### config.mk
export PLATFORM = asap7
export DESIGN_NAME = mem_access
export DESIGN_NICKNAME = d
export VERILOG_FILES = /design/src/rtl/mem_access_pkg.sv /design/src/rtl/mem_timeout_ctr.sv /design/src/rtl/mem_access.sv
export SDC_FILE = /design/constraint.sdc
export NUM_CORES = 1
export LEC_CHECK = 0
export BUFFER_PORTS_ARGS = -buffer_cell BUFx2_ASAP7_75t_R
export CORE_MARGIN = 3
export CORE_UTILIZATION = 35
export CORNER = BC
export CTS_BUF_LIST = BUFx8_ASAP7_75t_R
export CTS_CLUSTER_DIAMETER = 50
export CTS_CLUSTER_SIZE = 10
export DETAILED_ROUTE_END_ITERATION = 16
export PLACE_DENSITY = 0.64
export SETUP_SLACK_MARGIN = 50.0
export SYNTH_ARGS = -nofsm -noshare
export SYNTH_HDL_FRONTEND = slang
export SYNTH_SLANG_ARGS = --single-unit
### constraint.sdc
# times in ps, capacitances in fF
create_clock -name clk -period 178 [get_ports clk]
set_clock_uncertainty 10 [all_clocks]
set_input_delay 35.6 -clock clk [delete_from_list [all_inputs] [get_ports clk]]
set_output_delay 35.6 -clock clk [all_outputs]
set_load 10 [all_outputs]
### src/rtl/mem_access_pkg.sv
// Shared definitions for the memory-access stage: default widths (shared
// with WriteBack), state encodings and a small decode helper.
package mem_access_pkg;

   localparam int MA_DATA_W         = 8;
   localparam int MA_ADDR_W         = 8;
   localparam int MA_REG_AW         = 4;
   localparam int MA_TIMEOUT_CYCLES = 16;

   typedef enum logic {
      MA_IDLE = 1'b0,
      MA_WAIT = 1'b1
   } ma_state_e;

   // A load and a store both need the memory port.
   function automatic logic is_mem_op(input logic rd, input logic wr);
      return rd | wr;
   endfunction

endpackage

### src/rtl/mem_timeout_ctr.sv
// Watchdog counter for outstanding memory transactions.
// Only present when MEM_TIMEOUT_EN is defined.
`ifdef MEM_TIMEOUT_EN
module mem_timeout_ctr #(
   parameter int LIMIT = 16
)(
   input  logic clk,
   input  logic rst,
   input  logic clear,
   input  logic inc,
   output logic expired
);

   localparam int CW = $clog2(LIMIT + 1);
   localparam logic [CW-1:0] LAST = CW'(LIMIT - 1);

   logic [CW-1:0] count_q;
   logic [CW-1:0] count_d;

   // Clear on entry to WAIT, otherwise count WAIT cycles without ack.
   always_comb begin
      count_d = count_q;
      if (clear) begin
         count_d = '0;
      end else if (inc) begin
         count_d = count_q + 1'b1;
      end
   end

   // Counter register.
   always_ff @(posedge clk) begin
      if (rst) begin
         count_q <= '0;
      end else begin
         count_q <= count_d;
      end
   end

   // The current WAIT cycle is the LIMIT-th one.
   assign expired = (count_q == LAST);

endmodule
`endif

### src/rtl/mem_access.sv
// Memory-access pipeline stage. ALU results pass through in one cycle;
// loads/stores run a req/ack handshake and stall upstream until ack.
// Optional feature: MEM_TIMEOUT_EN aborts a transaction after
// TIMEOUT_CYCLES WAIT cycles without ack and pulses mem_fault.
module mem_access
   import mem_access_pkg::*;
#(
   parameter int DATA_W = MA_DATA_W,
   parameter int ADDR_W = MA_ADDR_W,
   parameter int REG_AW = MA_REG_AW,
   parameter int TIMEOUT_CYCLES = MA_TIMEOUT_CYCLES
)(
   input  logic              clk,
   input  logic              rst,
   input  logic              writeReg_e,
   input  logic [REG_AW-1:0] dst_e,
   input  logic [DATA_W-1:0] aluOut_e,
   input  logic [DATA_W-1:0] storeData_e,
   input  logic              memRead_e,
   input  logic              memWrite_e,
   output logic              stall_m,
   output logic              mem_req,
   output logic              mem_we,
   output logic [ADDR_W-1:0] mem_addr,
   output logic [DATA_W-1:0] mem_wdata,
   input  logic [DATA_W-1:0] mem_rdata,
   input  logic              mem_ack,
   output logic              mem_fault,
   output logic              writeReg_m,
   output logic [REG_AW-1:0] dst_m,
   output logic [DATA_W-1:0] regData_m
);

   ma_state_e         state_q, state_d;
   logic              hold_wr_q, hold_wr_d;
   logic [REG_AW-1:0] hold_dst_q, hold_dst_d;
   logic              mem_req_q, mem_req_d;
   logic              mem_we_q, mem_we_d;
   logic [ADDR_W-1:0] mem_addr_q, mem_addr_d;
   logic [DATA_W-1:0] mem_wdata_q, mem_wdata_d;
   logic              write_reg_m_q, write_reg_m_d;
   logic [REG_AW-1:0] dst_m_q, dst_m_d;
   logic [DATA_W-1:0] reg_data_m_q, reg_data_m_d;
   logic              mem_op;

   assign mem_op = is_mem_op(memRead_e, memWrite_e);

`ifdef MEM_TIMEOUT_EN
   logic mem_fault_q, mem_fault_d;
   logic tmo_expired;

   mem_timeout_ctr #(
      .LIMIT   (TIMEOUT_CYCLES)
   ) u_timeout (
      .clk     (clk),
      .rst     (rst),
      .clear   ((state_q == MA_IDLE) && mem_op),
      .inc     ((state_q == MA_WAIT) && !mem_ack),
      .expired (tmo_expired)
   );

   assign mem_fault = mem_fault_q;
`else
   assign mem_fault = 1'b0;
`endif

   // Next-state, handshake and WriteBack decode; stall_m is combinational.
   always_comb begin
      state_d       = state_q;
      hold_wr_d     = hold_wr_q;
      hold_dst_d    = hold_dst_q;
      mem_req_d     = mem_req_q;
      mem_we_d      = mem_we_q;
      mem_addr_d    = mem_addr_q;
      mem_wdata_d   = mem_wdata_q;
      write_reg_m_d = 1'b0;
      dst_m_d       = dst_m_q;
      reg_data_m_d  = reg_data_m_q;
      stall_m       = 1'b0;
`ifdef MEM_TIMEOUT_EN
      mem_fault_d   = 1'b0;
`endif
      unique case (state_q)
         MA_IDLE: begin
            if (mem_op) begin
               // Launch the transaction; a simultaneous read+write is a store.
               stall_m     = 1'b1;
               hold_wr_d   = writeReg_e;
               hold_dst_d  = dst_e;
               mem_req_d   = 1'b1;
               mem_we_d    = memWrite_e;
               mem_addr_d  = aluOut_e[ADDR_W-1:0];
               mem_wdata_d = storeData_e;
               state_d     = MA_WAIT;
            end else begin
               write_reg_m_d = writeReg_e;
               dst_m_d       = dst_e;
               reg_data_m_d  = aluOut_e;
            end
         end
         MA_WAIT: begin
            if (mem_ack) begin
               mem_req_d = 1'b0;
               state_d   = MA_IDLE;
               if (!mem_we_q) begin
                  write_reg_m_d = hold_wr_q;
                  dst_m_d       = hold_dst_q;
                  reg_data_m_d  = mem_rdata;
               end
            end
`ifdef MEM_TIMEOUT_EN
            else if (tmo_expired) begin
               // Abort: release the pipeline and flag the fault.
               mem_req_d   = 1'b0;
               state_d     = MA_IDLE;
               mem_fault_d = 1'b1;
            end
`endif
            else begin
               stall_m = 1'b1;
            end
         end
         default: state_d = MA_IDLE;
      endcase
   end

   // State and output registers with synchronous reset.
   always_ff @(posedge clk) begin
      if (rst) begin
         state_q       <= MA_IDLE;
         hold_wr_q     <= 1'b0;
         hold_dst_q    <= '0;
         mem_req_q     <= 1'b0;
         mem_we_q      <= 1'b0;
         mem_addr_q    <= '0;
         mem_wdata_q   <= '0;
         write_reg_m_q <= 1'b0;
         dst_m_q       <= '0;
         reg_data_m_q  <= '0;
`ifdef MEM_TIMEOUT_EN
         mem_fault_q   <= 1'b0;
`endif
      end else begin
         state_q       <= state_d;
         hold_wr_q     <= hold_wr_d;
         hold_dst_q    <= hold_dst_d;
         mem_req_q     <= mem_req_d;
         mem_we_q      <= mem_we_d;
         mem_addr_q    <= mem_addr_d;
         mem_wdata_q   <= mem_wdata_d;
         write_reg_m_q <= write_reg_m_d;
         dst_m_q       <= dst_m_d;
         reg_data_m_q  <= reg_data_m_d;
`ifdef MEM_TIMEOUT_EN
         mem_fault_q   <= mem_fault_d;
`endif
      end
   end

   assign mem_req    = mem_req_q;
   assign mem_we     = mem_we_q;
   assign mem_addr   = mem_addr_q;
   assign mem_wdata  = mem_wdata_q;
   assign writeReg_m = write_reg_m_q;
   assign dst_m      = dst_m_q;
   assign regData_m  = reg_data_m_q;

endmodule

# [Word-level counts from Yosys, hierarchy flattened]
# Index checks and enable logic that the tools add are counted.
# W data, S select, Z words.
[word_totals] register_bits=37 input_bits=34 out_inout_bits=33 wordCells=37
[classes] n_eq_ne=4 n_mux=18 bitwise_logic=2 reduce_logical=3
[ops] cell="$mux W8" n=3
[ops] cell="$pmux W8 S2" n=1
[ops] cell="$mux W4" n=3
[ops] cell="$ne A2 B2 Y1 const B" n=4
[ops] cell="$pmux W4 S2" n=1
[ops] cell="$mux W1" n=7
[ops] cell="$pmux W1 S2" n=3
[ops] cell="$reduce_and A2 Y1" n=2
[ops] cell="$reduce_and A3 Y1" n=1
[ops] cell="$not A1 Y1" n=1
[ops] cell="$or A1 B1 Y1" n=1

# [Depth between registers and ports, before layout]
# Gate-level depths: netlist (run 1).
[logic_depth] depth_word=3 ltp_mapped=7 ltp_nobuf=4

# [Least setup slack after synthesis (run 1)]
# OpenSTA, ideal clock, no wires.
[synth_timing] kind="register to output" from="register state_q" to="output stall_m" arrival_time_ps=125.6 required_ps=132.4 slack_ps=6.8 path_stages_with_launch=5 n_path_buf=2 cell_sequence="DFFHQNx1 > BUFx6f > AND3x4 > BUFx4f > AOI21x1"
[synth_between] elab_chain_len=2
[synth_rtl] element="start, declared" line="mem_access.sv:34" rtl="ma_state_e state_q, state_d;"
[synth_rtl] element="start signal, assigned" line="mem_access.sv:144" rtl="state_q <= state_d;"
[synth_rtl] element="$not A1 Y1 (no line)"
[synth_rtl] element="$pmux W1 S2 *" line="mem_access.sv:83" rtl="unique case (state_q)"
[synth_rtl] element="end, declared" line="mem_access.sv:21" rtl="output logic stall_m,"
# Mark *: on every way between the ends. The rest lies on a longest branch, timed or not.

# [Final worst setup path (run 1)]
# Ends and elaborated chain as after synthesis.

==> impl_metrics.sql, run 1 <==
INSERT INTO impl_metrics (metric_group, metric, value, unit) VALUES
('placement', 'globalplace.congestion', '0.525', ''),
('sta', 'hold-worst-slack', '9.29', 'ps'),
('setup_path', 'worstRegToRegCells', '7', ''),
('routing', 'antenna_left', '0', ''),
('setup_path', 'cp_max_fo', '4', ''),
('yosys', 'synth_top_flop_cell', 'DFFHQNx1_ASAP7_75t_R', ''),
('finish', 'combined_flip_flop_and_latch_cell_area', '10.8', 'um^2'),
('setup_path', 'endpoint_kind', 'output pin', ''),
('die', 'std_cell_rows', '30', ''),
('placement', 'port_buffers', '65', ''),
('placement', 'hpwlAfterDp', '521', 'um'),
('grt', 'global_routing_usage_summed_across_all_routing_layers', '0.0403', ''),
('routing', 'totalWireLength', '694', 'um'),
('outcome', 'outcome', 'finished clean', ''),
('clock_network', 'cts_hold_buffers', '0', ''),
('yosys', 'synth_top_cell_area_share', '0.436', ''),
('setup_path', 'critical_path.top_delay_family', 'flip-flops', ''),
('worst_hold_path', 'holdCritPathClass', 'primary input to register', ''),
('setup_path', 'critical_path_class', 'register to output pin', ''),
('die', 'dieWidth', '14.4', 'um'),
('yosys', 'synthArstFlopShare', '0', ''),
('routing', 'post_detailed_route_drc_marker_count', '0', ''),
('sta', 'rsz0062_at_grt', 'yes', ''),
('job', 'cap_violations', '0', ''),
('sta', 'final.period_utilization', '0.999', ''),
('die', 'num_io_pins', '67', ''),
('setup_path', 'cpMaxStageDelayCell', 'DFFHQNx2_ASAP7_75t_R', ''),
('grt', 'first_pass_grt_wire_length', '1040', 'um'),
('yosys', 'synth_seq_cells', '37', ''),
('sta', 'setup_viol', '0', ''),
('setup_path', 'worst_ep_required_time', '132', 'ps'),
('routing', 'routed_via_density', '5.47', ''),
('yosys', 'post_synth_instance_area', '24.7', 'um^2'),
('setup_path', 'crit_path_top_cell_by_count', 'BUFx6f_ASAP7_75t_R', ''),
('yosys', 'synth_cells', '196', ''),
('sta', 'slew_worst_pin', '48.9', 'ps'),
('clock_network', 'cts_sinks', '37', ''),
('clock_network', 'htree_levels', '2', ''),
('pwr', 'cellLeakagePower', '29.1', 'nW'),
('die', 'die_h', '14.4', 'um'),
('clock_network', 'clk_pin_slew', '12', 'ps'),
('die', 'die_area', '208', 'um^2'),
('clock_network', 'cts-buffers-inserted', '5', ''),
('setup_path', 'critical_path.n_buffers_inverters', '3', ''),
('yosys', 'synth.avg_cell_area', '0.126', 'um^2'),
('yosys', 'yosys_warnings', '1', ''),
('finish', 'insertedDiodeCount', '0', ''),
('grt', 'grt_max_degree', '32', ''),
('clock_network', 'clk-insertion-delay-late', '36', 'ps'),
('grt', 'global_route.overflow_total', '0', ''),
('clock_network', 'tritoncts', 'done', ''),
('sta', 'max_slew_margin', '0.847', ''),
('routing', 'dr_total_vias', '1996', ''),
('yosys', 'post_synthesis_sequential_area_ratio', '0.436', ''),
('finish', 'flow.area_growth_from_synthesis', '61.4', '%'),
('finish', 'fill_cells', '348', ''),
('yosys', 'synth_common_cells', '37 x DFFHQNx1_ASAP7_75t_R, 35 x INVx1_ASAP7_75t_R, 30 x OA211x2_ASAP7_75t_R, 26 x NAND2x1_ASAP7_75t_R, 14 x AO21x1_ASAP7_75t_R', ''),
('finish', 'fin_nets', '338', ''),
('routing', 'drtPass1Iterations', '2', ''),
('sta', 'timing.final.hold_violations', '0', ''),
('yosys', 'synth_largest_area_cell', 'DFFHQNx1_ASAP7_75t_R', ''),
('sta', 'period_minus_slack', '178', 'ps'),
('finish', 'design_area', '39.9', 'um^2'),
('routing', 'initial_drc_count', '37', ''),
('setup_path', 'slowest_delay', '45', 'ps'),
('finish', 'final_core_utilization', '0.589', ''),
('grt', 'via_count_of_the_first_global_routing_pass', '1991', ''),
('setup_path', 'reg2reg_setup_slack', '5', 'ps'),
('routing', 'drt-wirelength-per-cell', '1.90', 'um'),
('setup_path', 'critical_path_cell_count', '4', ''),
('setup_path', 'worst_setup_path_start_kind', 'register', '');
[placed cells by master (no fill, tap or decap), drive strengths merged, types with 4 or more instances in the layout]
cell / instances
DFFHQN: 37
OAI21: 4
NAND2: 26
AND2: 9
OR2: 4
INV: 37
OR3: 8
OA211: 30
AO21: 14
OR4: 4
BUF: 124
[layer usage]
metal,wire length [um],up-vias,track usage
M6,0,0,0
M4,132,38,0.0452
M5,72,0,0.0267
M1,-,849,-
M2,221,1008,0.0666
M3,268,101,0.0644
M7,0,-,0
[flip-flops by register name, summed over array words and instances, names as in the netlist]
name / flops
dst_m: 4
hold_dst_q: 4
hold_wr_q: 1
mem_addr: 8
mem_req: 1
mem_wdata: 8
mem_we: 1
regData_m: 8
state_q: 1
writeReg_m: 1
[stage by stage]
step	TNS [ps]	total power, W	instances
finish	0	0.00105	365
global route	-3.50	0.00108	365
CTS	-0.633	0.00104	354
detailed placement	0	0.000670	316
global placement	0	0.000669	316
floorplan	0	0.000621	196
[power breakdown]
group          internal (W)  leakage (nW)  switching, W  total [W]
combinational      0.000194          22.0      0.000201   0.000395
clock              0.000179          1.10      0.000111   0.000290
sequential         0.000353          5.99     0.0000170   0.000370
[final cells by class]
| class | instances | share of cell area |
|---|---|---|
| sequential | 37 | 0.271 |
| inverter | 36 | 0.0435 |
| tie | 1 | 0.00110 |
| timing repair buffer | 117 | 0.312 |
| clock buffer | 7 | 0.0307 |
| tap | 60 | 0.0438 |
| multi-input combinational | 106 | 0.297 |
| clock inverter | 1 | 0.00146 |
[timing repair]
| item | 4_1_cts | 5_1_grt |
|---|---|---|
| setup buffers | 27 | 11 |
| pin swaps | 6 | 12 |
| resized for setup | 123 | 5 |
| setup endpoints to repair | 68 | 68 |
| gates cloned | 3 | 0 |
[worst paths after layout]
kind	startpoint	to
max	state_q$_SDFF_PP0_	stall_m
min	storeData_e[6]	mem_wdata[6]$_SDFFE_PP0P_
max reg2reg	state_q$_SDFF_PP0_	regData_m[2]$_SDFFE_PP0P_
min reg2reg	dst_m[0]$_SDFFE_PP0P_	dst_m[0]$_SDFFE_PP0P_
[cell families (layout without fill, tap and decap cells)]
logic type	after synthesis	count (layout)	synth area share
compound gates	51	51	0.225
buf+inv	52	161	0.131
flops	37	37	0.436
other cells	1	1	0.00177
simple gates	55	55	0.206
Note: power is estimated with default switching activity, not from simulation.
==> inputs of run 2 (changes only) <==
REMOVE_ABC_BUFFERS = 1   (was not set)
==> run 2 against run 1 <==
Clock power is essentially flat. Final area decreased by 2.5%. First-iteration DRC count grew 27%. The run now ends with negative setup slack unresolved. Largest power group unchanged. Register-to-register slack is essentially flat. Utilization down 1.5 points. Combinational power shrank 3%.
==> impl_metrics.sql, run 2 (same netlist as run 1, synthesis figures left out) <==
INSERT INTO impl_metrics (metric_group, metric, value, unit) VALUES
('setup_path', 'slowest_delay', '45', 'ps'),
('routing', 'routed_via_density', '5.70', ''),
('die', 'num_io_pins', '67', ''),
('finish', 'design_area', '38.9', 'um^2'),
('setup_path', 'cpMaxStageDelayCell', 'DFFHQNx2_ASAP7_75t_R', ''),
('clock_network', 'cts_hold_buffers', '0', ''),
('setup_path', 'worst_setup_path_start_kind', 'register', ''),
('clock_network', 'cts-root-buf', 'BUFx8_ASAP7_75t_R', ''),
('setup_path', 'critical_path.n_buffers_inverters', '1', ''),
('sta', 'rsz0062_at_grt', 'yes', ''),
('pwr', 'power_per_cell_area', '26800', 'nW/um^2'),
('sta', 'final.period_utilization', '1.00', ''),
('placement', 'port_buffers', '65', ''),
('die', 'die_h', '14.4', 'um'),
('worst_hold_path', 'holdCritPathClass', 'primary input to register', ''),
('sta', 'hold-worst-slack', '8.99', 'ps'),
('clock_network', 'cts-buffers-inserted', '5', ''),
('routing', 'totalWireLength', '732', 'um'),
('sta', 'fin_tns_setup', '-0.243', 'ps'),
('routing', 'drtPass1Iterations', '4', ''),
('pwr', 'vdd_drop_max', '6.00', 'mV'),
('outcome', 'outcome', 'complete, but fails checks', ''),
('job', 'cap_violations', '0', ''),
('setup_path', 'critical_path_class', 'register to output pin', ''),
('sta', 'setup_viol', '1', ''),
('setup_path', 'crit_path_dat', '133', 'ps'),
('grt', 'via_count_of_the_first_global_routing_pass', '2123', ''),
('setup_path', 'critical_path.top_delay_family', 'flip-flops', ''),
('finish', 'fin_nets', '339', ''),
('routing', 'drt-wirelength-per-cell', '2.00', 'um'),
('finish', 'flow.area_growth_from_synthesis', '57.4', '%'),
('die', 'dieWidth', '14.4', 'um'),
('clock_network', 'htree_levels', '2', ''),
('finish', 'share_of_final_layout_standard_cells_stronger_than_drive_strength_1', '0.605', ''),
('die', 'core_region_area', '67.8', 'um^2'),
('placement', 'placement.setup.worst_slack', '5.44', 'ps'),
('placement', 'hpwlAfterDp', '522', 'um'),
('routing', 'dr_total_vias', '2087', ''),
('die', 'die_area', '208', 'um^2'),
('finish', 'final_common_cell', 'BUFx6f_ASAP7_75t_R', ''),
('sta', 'timing_limited_maximum_frequency', '5.61', 'GHz'),
('setup_path', 'worst_ep_required_time', '132', 'ps'),
('sta', 'slew_worst_pin', '56.0', 'ps'),
('routing', 'antenna_left', '0', ''),
('routing', 'post_detailed_route_drc_marker_count', '0', ''),
('clock_network', 'tritoncts', 'done', ''),
('finish', 'fill_cells', '372', ''),
('die', 'initial_core_util', '0.365', ''),
('placement', 'globalplace.congestion', '0.513', ''),
('placement', 'post_dp_cell_area', '30.6', 'um^2'),
('pwr', 'cellLeakagePower', '27.7', 'nW'),
('clock_network', 'clk_pin_slew', '12', 'ps'),
('clock_network', 'cts-root-to-sink-buffers', '2', ''),
('setup_path', 'endpoint_kind', 'output pin', ''),
('finish', 'insertedDiodeCount', '0', ''),
('sta', 'setup_slack', '-0.243', 'ps'),
('grt', 'first_pass_grt_wire_length', '1120', 'um'),
('finish', 'commonest_cells_after_routing_fill_and_taps_aside', '42 x BUFx6f_ASAP7_75t_R, 41 x BUFx3_ASAP7_75t_R, 36 x DFFHQNx1_ASAP7_75t_R, 34 x BUFx2_ASAP7_75t_R, 31 x INVx1_ASAP7_75t_R', ''),
('sta', 'max_slew_margin', '0.825', ''),
('routing', 'initial_drc_count', '47', ''),
('setup_path', 'cp_max_fo', '2', ''),
('sta', 'period_minus_slack', '178', 'ps'),
('die', 'std_cell_rows', '30', ''),
('sta', 'timing.final.hold_violations', '0', ''),
('grt', 'global_routing_usage_summed_across_all_routing_layers', '0.0433', ''),
('sta', 'timing_max_transition_violations_final', '0', ''),
('grt', 'global_route.overflow_total', '0', ''),
('outcome', 'violations', 'negative setup slack', ''),
('clock_network', 'cts_sinks', '37', ''),
('clock_network', 'clk-insertion-delay-late', '36', 'ps'),
('setup_path', 'cp_cell_sequence', 'AND3x4 -> AOI21x1 -> BUFx6f', ''),
('grt', 'grt_max_degree', '32', '');
[run 2: timing repair]
action                     CTS  global route
setup endpoints to repair   68            68
setup buffers               31             8
gates cloned                 4             0
pin swaps                   24            16
gates resized for setup    117             6
[run 2: cell type report]
cell class              count  area, um^2  share of cell area
repair buffers            118        12.3               0.316
multi-input cells         106        11.0               0.284
flip-flops and latches     37        10.8               0.278
well taps                  60        1.75              0.0450
inverters                  36        1.69              0.0435
clock buffers               7        1.22              0.0315
clock inverters             1      0.0583             0.00150
tie cells                   1      0.0437             0.00112
[run 2: path summary, 6_finish.rpt]
path	startpoint	end	slack [ps]	depth (start not counted)
setup / recovery	state_q$_SDFF_PP0_	stall_m	-0.2	3
hold / removal	storeData_e[4]	mem_wdata[4]$_SDFFE_PP0P_	9	2
setup reg to reg	state_q$_SDFF_PP0_	regData_m[4]$_SDFFE_PP0P_	5	7
hold reg to reg	dst_m[3]$_SDFFE_PP0P_	dst_m[3]$_SDFFE_PP0P_	35	2
[run 2: worst reg2reg max path, stage delays in order (launching register included)]
cell	delay, ps
DFFHQNx2_ASAP7_75t_R	44
BUFx6f_ASAP7_75t_R	16
INVx5_ASAP7_75t_R	6
BUFx6f_ASAP7_75t_R	12
AND3x4_ASAP7_75t_R	21
BUFx6f_ASAP7_75t_R	17
OR3x1_ASAP7_75t_R	21
OA211x2_ASAP7_75t_R	25
[run 2: where the power goes]
| group | internal [W] | switching, W |
|---|---|---|
| sequential | 0.000353 | 0.0000157 |
| combinational | 0.000188 | 0.000195 |
| clock | 0.000179 | 0.000112 |
| total | 0.000720 | 0.000322 |
[run 2: per-stage QoR]
step / total power (W) / utilization / std cells
2_1_floorplan: 0.000584 / - / 180
3_3_place_gp: 0.000653 / 0.452 / 315
3_5_place_dp: 0.000654 / 0.452 / 315
4_1_cts: 0.00103 / 0.559 / 358
5_1_grt: 0.00107 / 0.574 / 366
6_report: 0.00104 / 0.574 / 366
[run 2: per-layer routing]
layer	vias to the layer above	track usage	wire, um
M5	2	0.0311	78
M3	108	0.0747	305
M1	851	-	-
M2	1081	0.0802	258
M4	45	0.0293	89
M7	-	0	0
M6	0	0	0
==> inputs of run 3 (changes only) <==
--- a/constraint.sdc
+++ b/constraint.sdc
@@ -5,2 +5,2 @@
 set_output_delay 35.6 -clock clk [all_outputs]
-set_load 10 [all_outputs]
+set_load 5 [all_outputs]
==> run 3 against run 2 <==
Final area shrank 1.8%. The flow still finishes with violations (negative setup slack). Non-clock buffer count increased by 6. Critical endpoint unchanged. Via count rose by 0.29%. Clock power shrank 9.6%. Count of clock-buffer cells in the layout fell by 1.
==> impl_metrics.sql, run 3 (same netlist as run 1, synthesis figures left out) <==
INSERT INTO impl_metrics (metric_group, metric, value, unit) VALUES
('die', 'core_region_area', '67.8', 'um^2'),
('sta', 'timing.final.hold_violations', '0', ''),
('worst_hold_path', 'timing.hold.worst_path_depth', '2', ''),
('pwr', 'power_per_cell_area', '25000', 'nW/um^2'),
('outcome', 'outcome', 'complete, but fails checks', ''),
('setup_path', 'startpoint', 'state_q$_SDFF_PP0_', ''),
('grt', 'global_routing_usage_summed_across_all_routing_layers', '0.0416', ''),
('grt', 'via_count_of_the_first_global_routing_pass', '2049', ''),
('setup_path', 'cp_max_fo', '2', ''),
('sta', 'rsz0062_at_grt', 'yes', ''),
('die', 'std_cell_rows', '30', ''),
('setup_path', 'endpoint_kind', 'output pin', ''),
('die', 'initial_core_util', '0.365', ''),
('die', 'num_io_pins', '67', ''),
('clock_network', 'clk-insertion-delay-late', '36', 'ps'),
('finish', 'fin_nets', '346', ''),
('die', 'dieWidth', '14.4', 'um'),
('sta', 'timing_limited_maximum_frequency', '5.45', 'GHz'),
('routing', 'routed_via_density', '5.63', ''),
('job', 'cap_violations', '0', ''),
('sta', 'max_slew_margin', '0.859', ''),
('worst_hold_path', 'holdPathEnd', 'mem_wdata[1]$_SDFFE_PP0P_', ''),
('finish', 'flow.area_growth_from_synthesis', '54.5', '%'),
('setup_path', 'worst_ep_required_time', '132', 'ps'),
('routing', 'post_detailed_route_drc_marker_count', '0', ''),
('finish', 'design_area', '38.2', 'um^2'),
('clock_network', 'cts-buffers-inserted', '5', ''),
('finish', 'commonest_cells_after_routing_fill_and_taps_aside', '74 x BUFx3_ASAP7_75t_R, 37 x DFFHQNx1_ASAP7_75t_R, 36 x INVx1_ASAP7_75t_R, 33 x BUFx2_ASAP7_75t_R, 30 x OA211x2_ASAP7_75t_R', ''),
('die', 'die_h', '14.4', 'um'),
('die', 'die_area', '208', 'um^2'),
('sta', 'setup_slack', '-5.65', 'ps'),
('setup_path', 'critical_path_class', 'register to output pin', ''),
('clock_network', 'clk_pin_slew', '12', 'ps'),
('routing', 'totalWireLength', '730', 'um'),
('sta', 'final.period_utilization', '1.03', ''),
('setup_path', 'worstRegToRegCells', '7', ''),
('clock_network', 'cts_hold_buffers', '0', ''),
('placement', 'post_dp_cell_area', '30.6', 'um^2'),
('setup_path', 'critical_path.reg2reg.endpoint', 'regData_m[2]$_SDFFE_PP0P_', ''),
('placement', 'port_buffers', '65', ''),
('clock_network', 'cts-root-to-sink-buffers', '2', ''),
('routing', 'initial_drc_count', '52', ''),
('grt', 'first_pass_grt_wire_length', '1090', 'um'),
('sta', 'hold-worst-slack', '8.81', 'ps'),
('worst_hold_path', 'holdCritPathClass', 'primary input to register', ''),
('routing', 'dr_total_vias', '2093', ''),
('finish', 'share_of_final_layout_standard_cells_stronger_than_drive_strength_1', '0.603', ''),
('finish', 'final_common_cell', 'BUFx3_ASAP7_75t_R', ''),
('setup_path', 'reg2reg_setup_slack', '5', 'ps'),
('worst_hold_path', 'hold_start', 'storeData_e[1]', ''),
('clock_network', 'cts_sinks', '37', ''),
('setup_path', 'crit_path_dat', '138', 'ps'),
('placement', 'placement.setup.worst_slack', '5.52', 'ps'),
('placement', 'globalplace.congestion', '0.510', ''),
('sta', 'period_minus_slack', '184', 'ps'),
('routing', 'drtPass1Iterations', '2', ''),
('routing', 'drt-wirelength-per-cell', '1.96', 'um'),
('grt', 'grt_max_degree', '24', ''),
('grt', 'global_route.overflow_total', '0', ''),
('sta', 'setup_viol', '1', ''),
('sta', 'timing_max_transition_violations_final', '0', ''),
('setup_path', 'worst_setup_path_start_kind', 'register', ''),
('pwr', 'cellLeakagePower', '26.5', 'nW'),
('outcome', 'violations', 'negative setup slack', ''),
('placement', 'hpwlAfterDp', '510', 'um'),
('finish', 'insertedDiodeCount', '0', ''),
('clock_network', 'tritoncts', 'done', ''),
('pwr', 'vdd_drop_max', '6.97', 'mV'),
('setup_path', 'reg2reg_from', 'state_q$_SDFF_PP0_', ''),
('clock_network', 'cts-root-buf', 'BUFx8_ASAP7_75t_R', ''),
('routing', 'antenna_left', '0', ''),
('finish', 'fill_cells', '384', ''),
('sta', 'slew_worst_pin', '45.0', 'ps'),
('clock_network', 'htree_levels', '2', '');
-- run 3: timing repair --
item | CTS | global route
gates resized for setup | 65 | 10
setup buffers | 34 | 9
setup endpoints to repair | 69 | 69
endpoints found under the hold margin | 0 | 0
pin swaps | 17 | 10
gates cloned | 6 | 1
-- run 3: per-layer routing --
layer  part of all wire  global-route usage  wire, um  vias up
M5                0.092              0.0238        67        0
M6                    0                   0         0        0
M3                 0.42              0.0713       309      119
M2                 0.35              0.0788       255     1067
M7                    0                   0         0        -
M4                 0.13              0.0323        98       41
M1                    -                   -         -      866
-- run 3: power breakdown --
| part | switching (W) | internal (W) |
|---|---|---|
| sequential | 0.0000146 | 0.000352 |
| clock | 0.000109 | 0.000154 |
| combinational | 0.000148 | 0.000176 |
-- run 3: final cells by class --
type	instances	area, um^2	share of cell area
timing repair buffer	124	11.6	0.303
multi-input combinational	107	11.3	0.296
sequential	37	10.8	0.282
tap	60	1.75	0.0458
inverter	36	1.62	0.0424
clock buffer	6	1.05	0.0275
clock inverter	1	0.0437	0.00115
tie	1	0.0437	0.00115
-- run 3: how the worst max path moves through the flow --
stage / to / slack [ps] / depth (start not counted)
floorplan: hold_dst_q[0]$_SDFFE_PP0P_ / -98 / 3
global placement: dst_m[3]$_SDFFE_PP0P_ / 7 / 5
detailed placement: dst_m[3]$_SDFFE_PP0P_ / 6 / 5
CTS: stall_m / -5 / 4
global route: stall_m / -10 / 4
finish: stall_m / -6 / 4
-- run 3: through the flow --
step                 util  std cells  total power [W]  TNS, ps
floorplan               -        180         0.000537    -2572
global placement    0.451        315         0.000604        0
detailed placement  0.451        315         0.000605        0
CTS                 0.543        362         0.000939    -4.57
global route        0.563        372         0.000980    -9.81
finish              0.563        372         0.000954    -5.65
-- run 3: critical path, stage by stage (launching register included) --
cell	delay, ps
DFFHQNx1_ASAP7_75t_R	39
BUFx3_ASAP7_75t_R	17
AND3x4_ASAP7_75t_R	19
AOI21x1_ASAP7_75t_R	9
BUFx3_ASAP7_75t_R	18
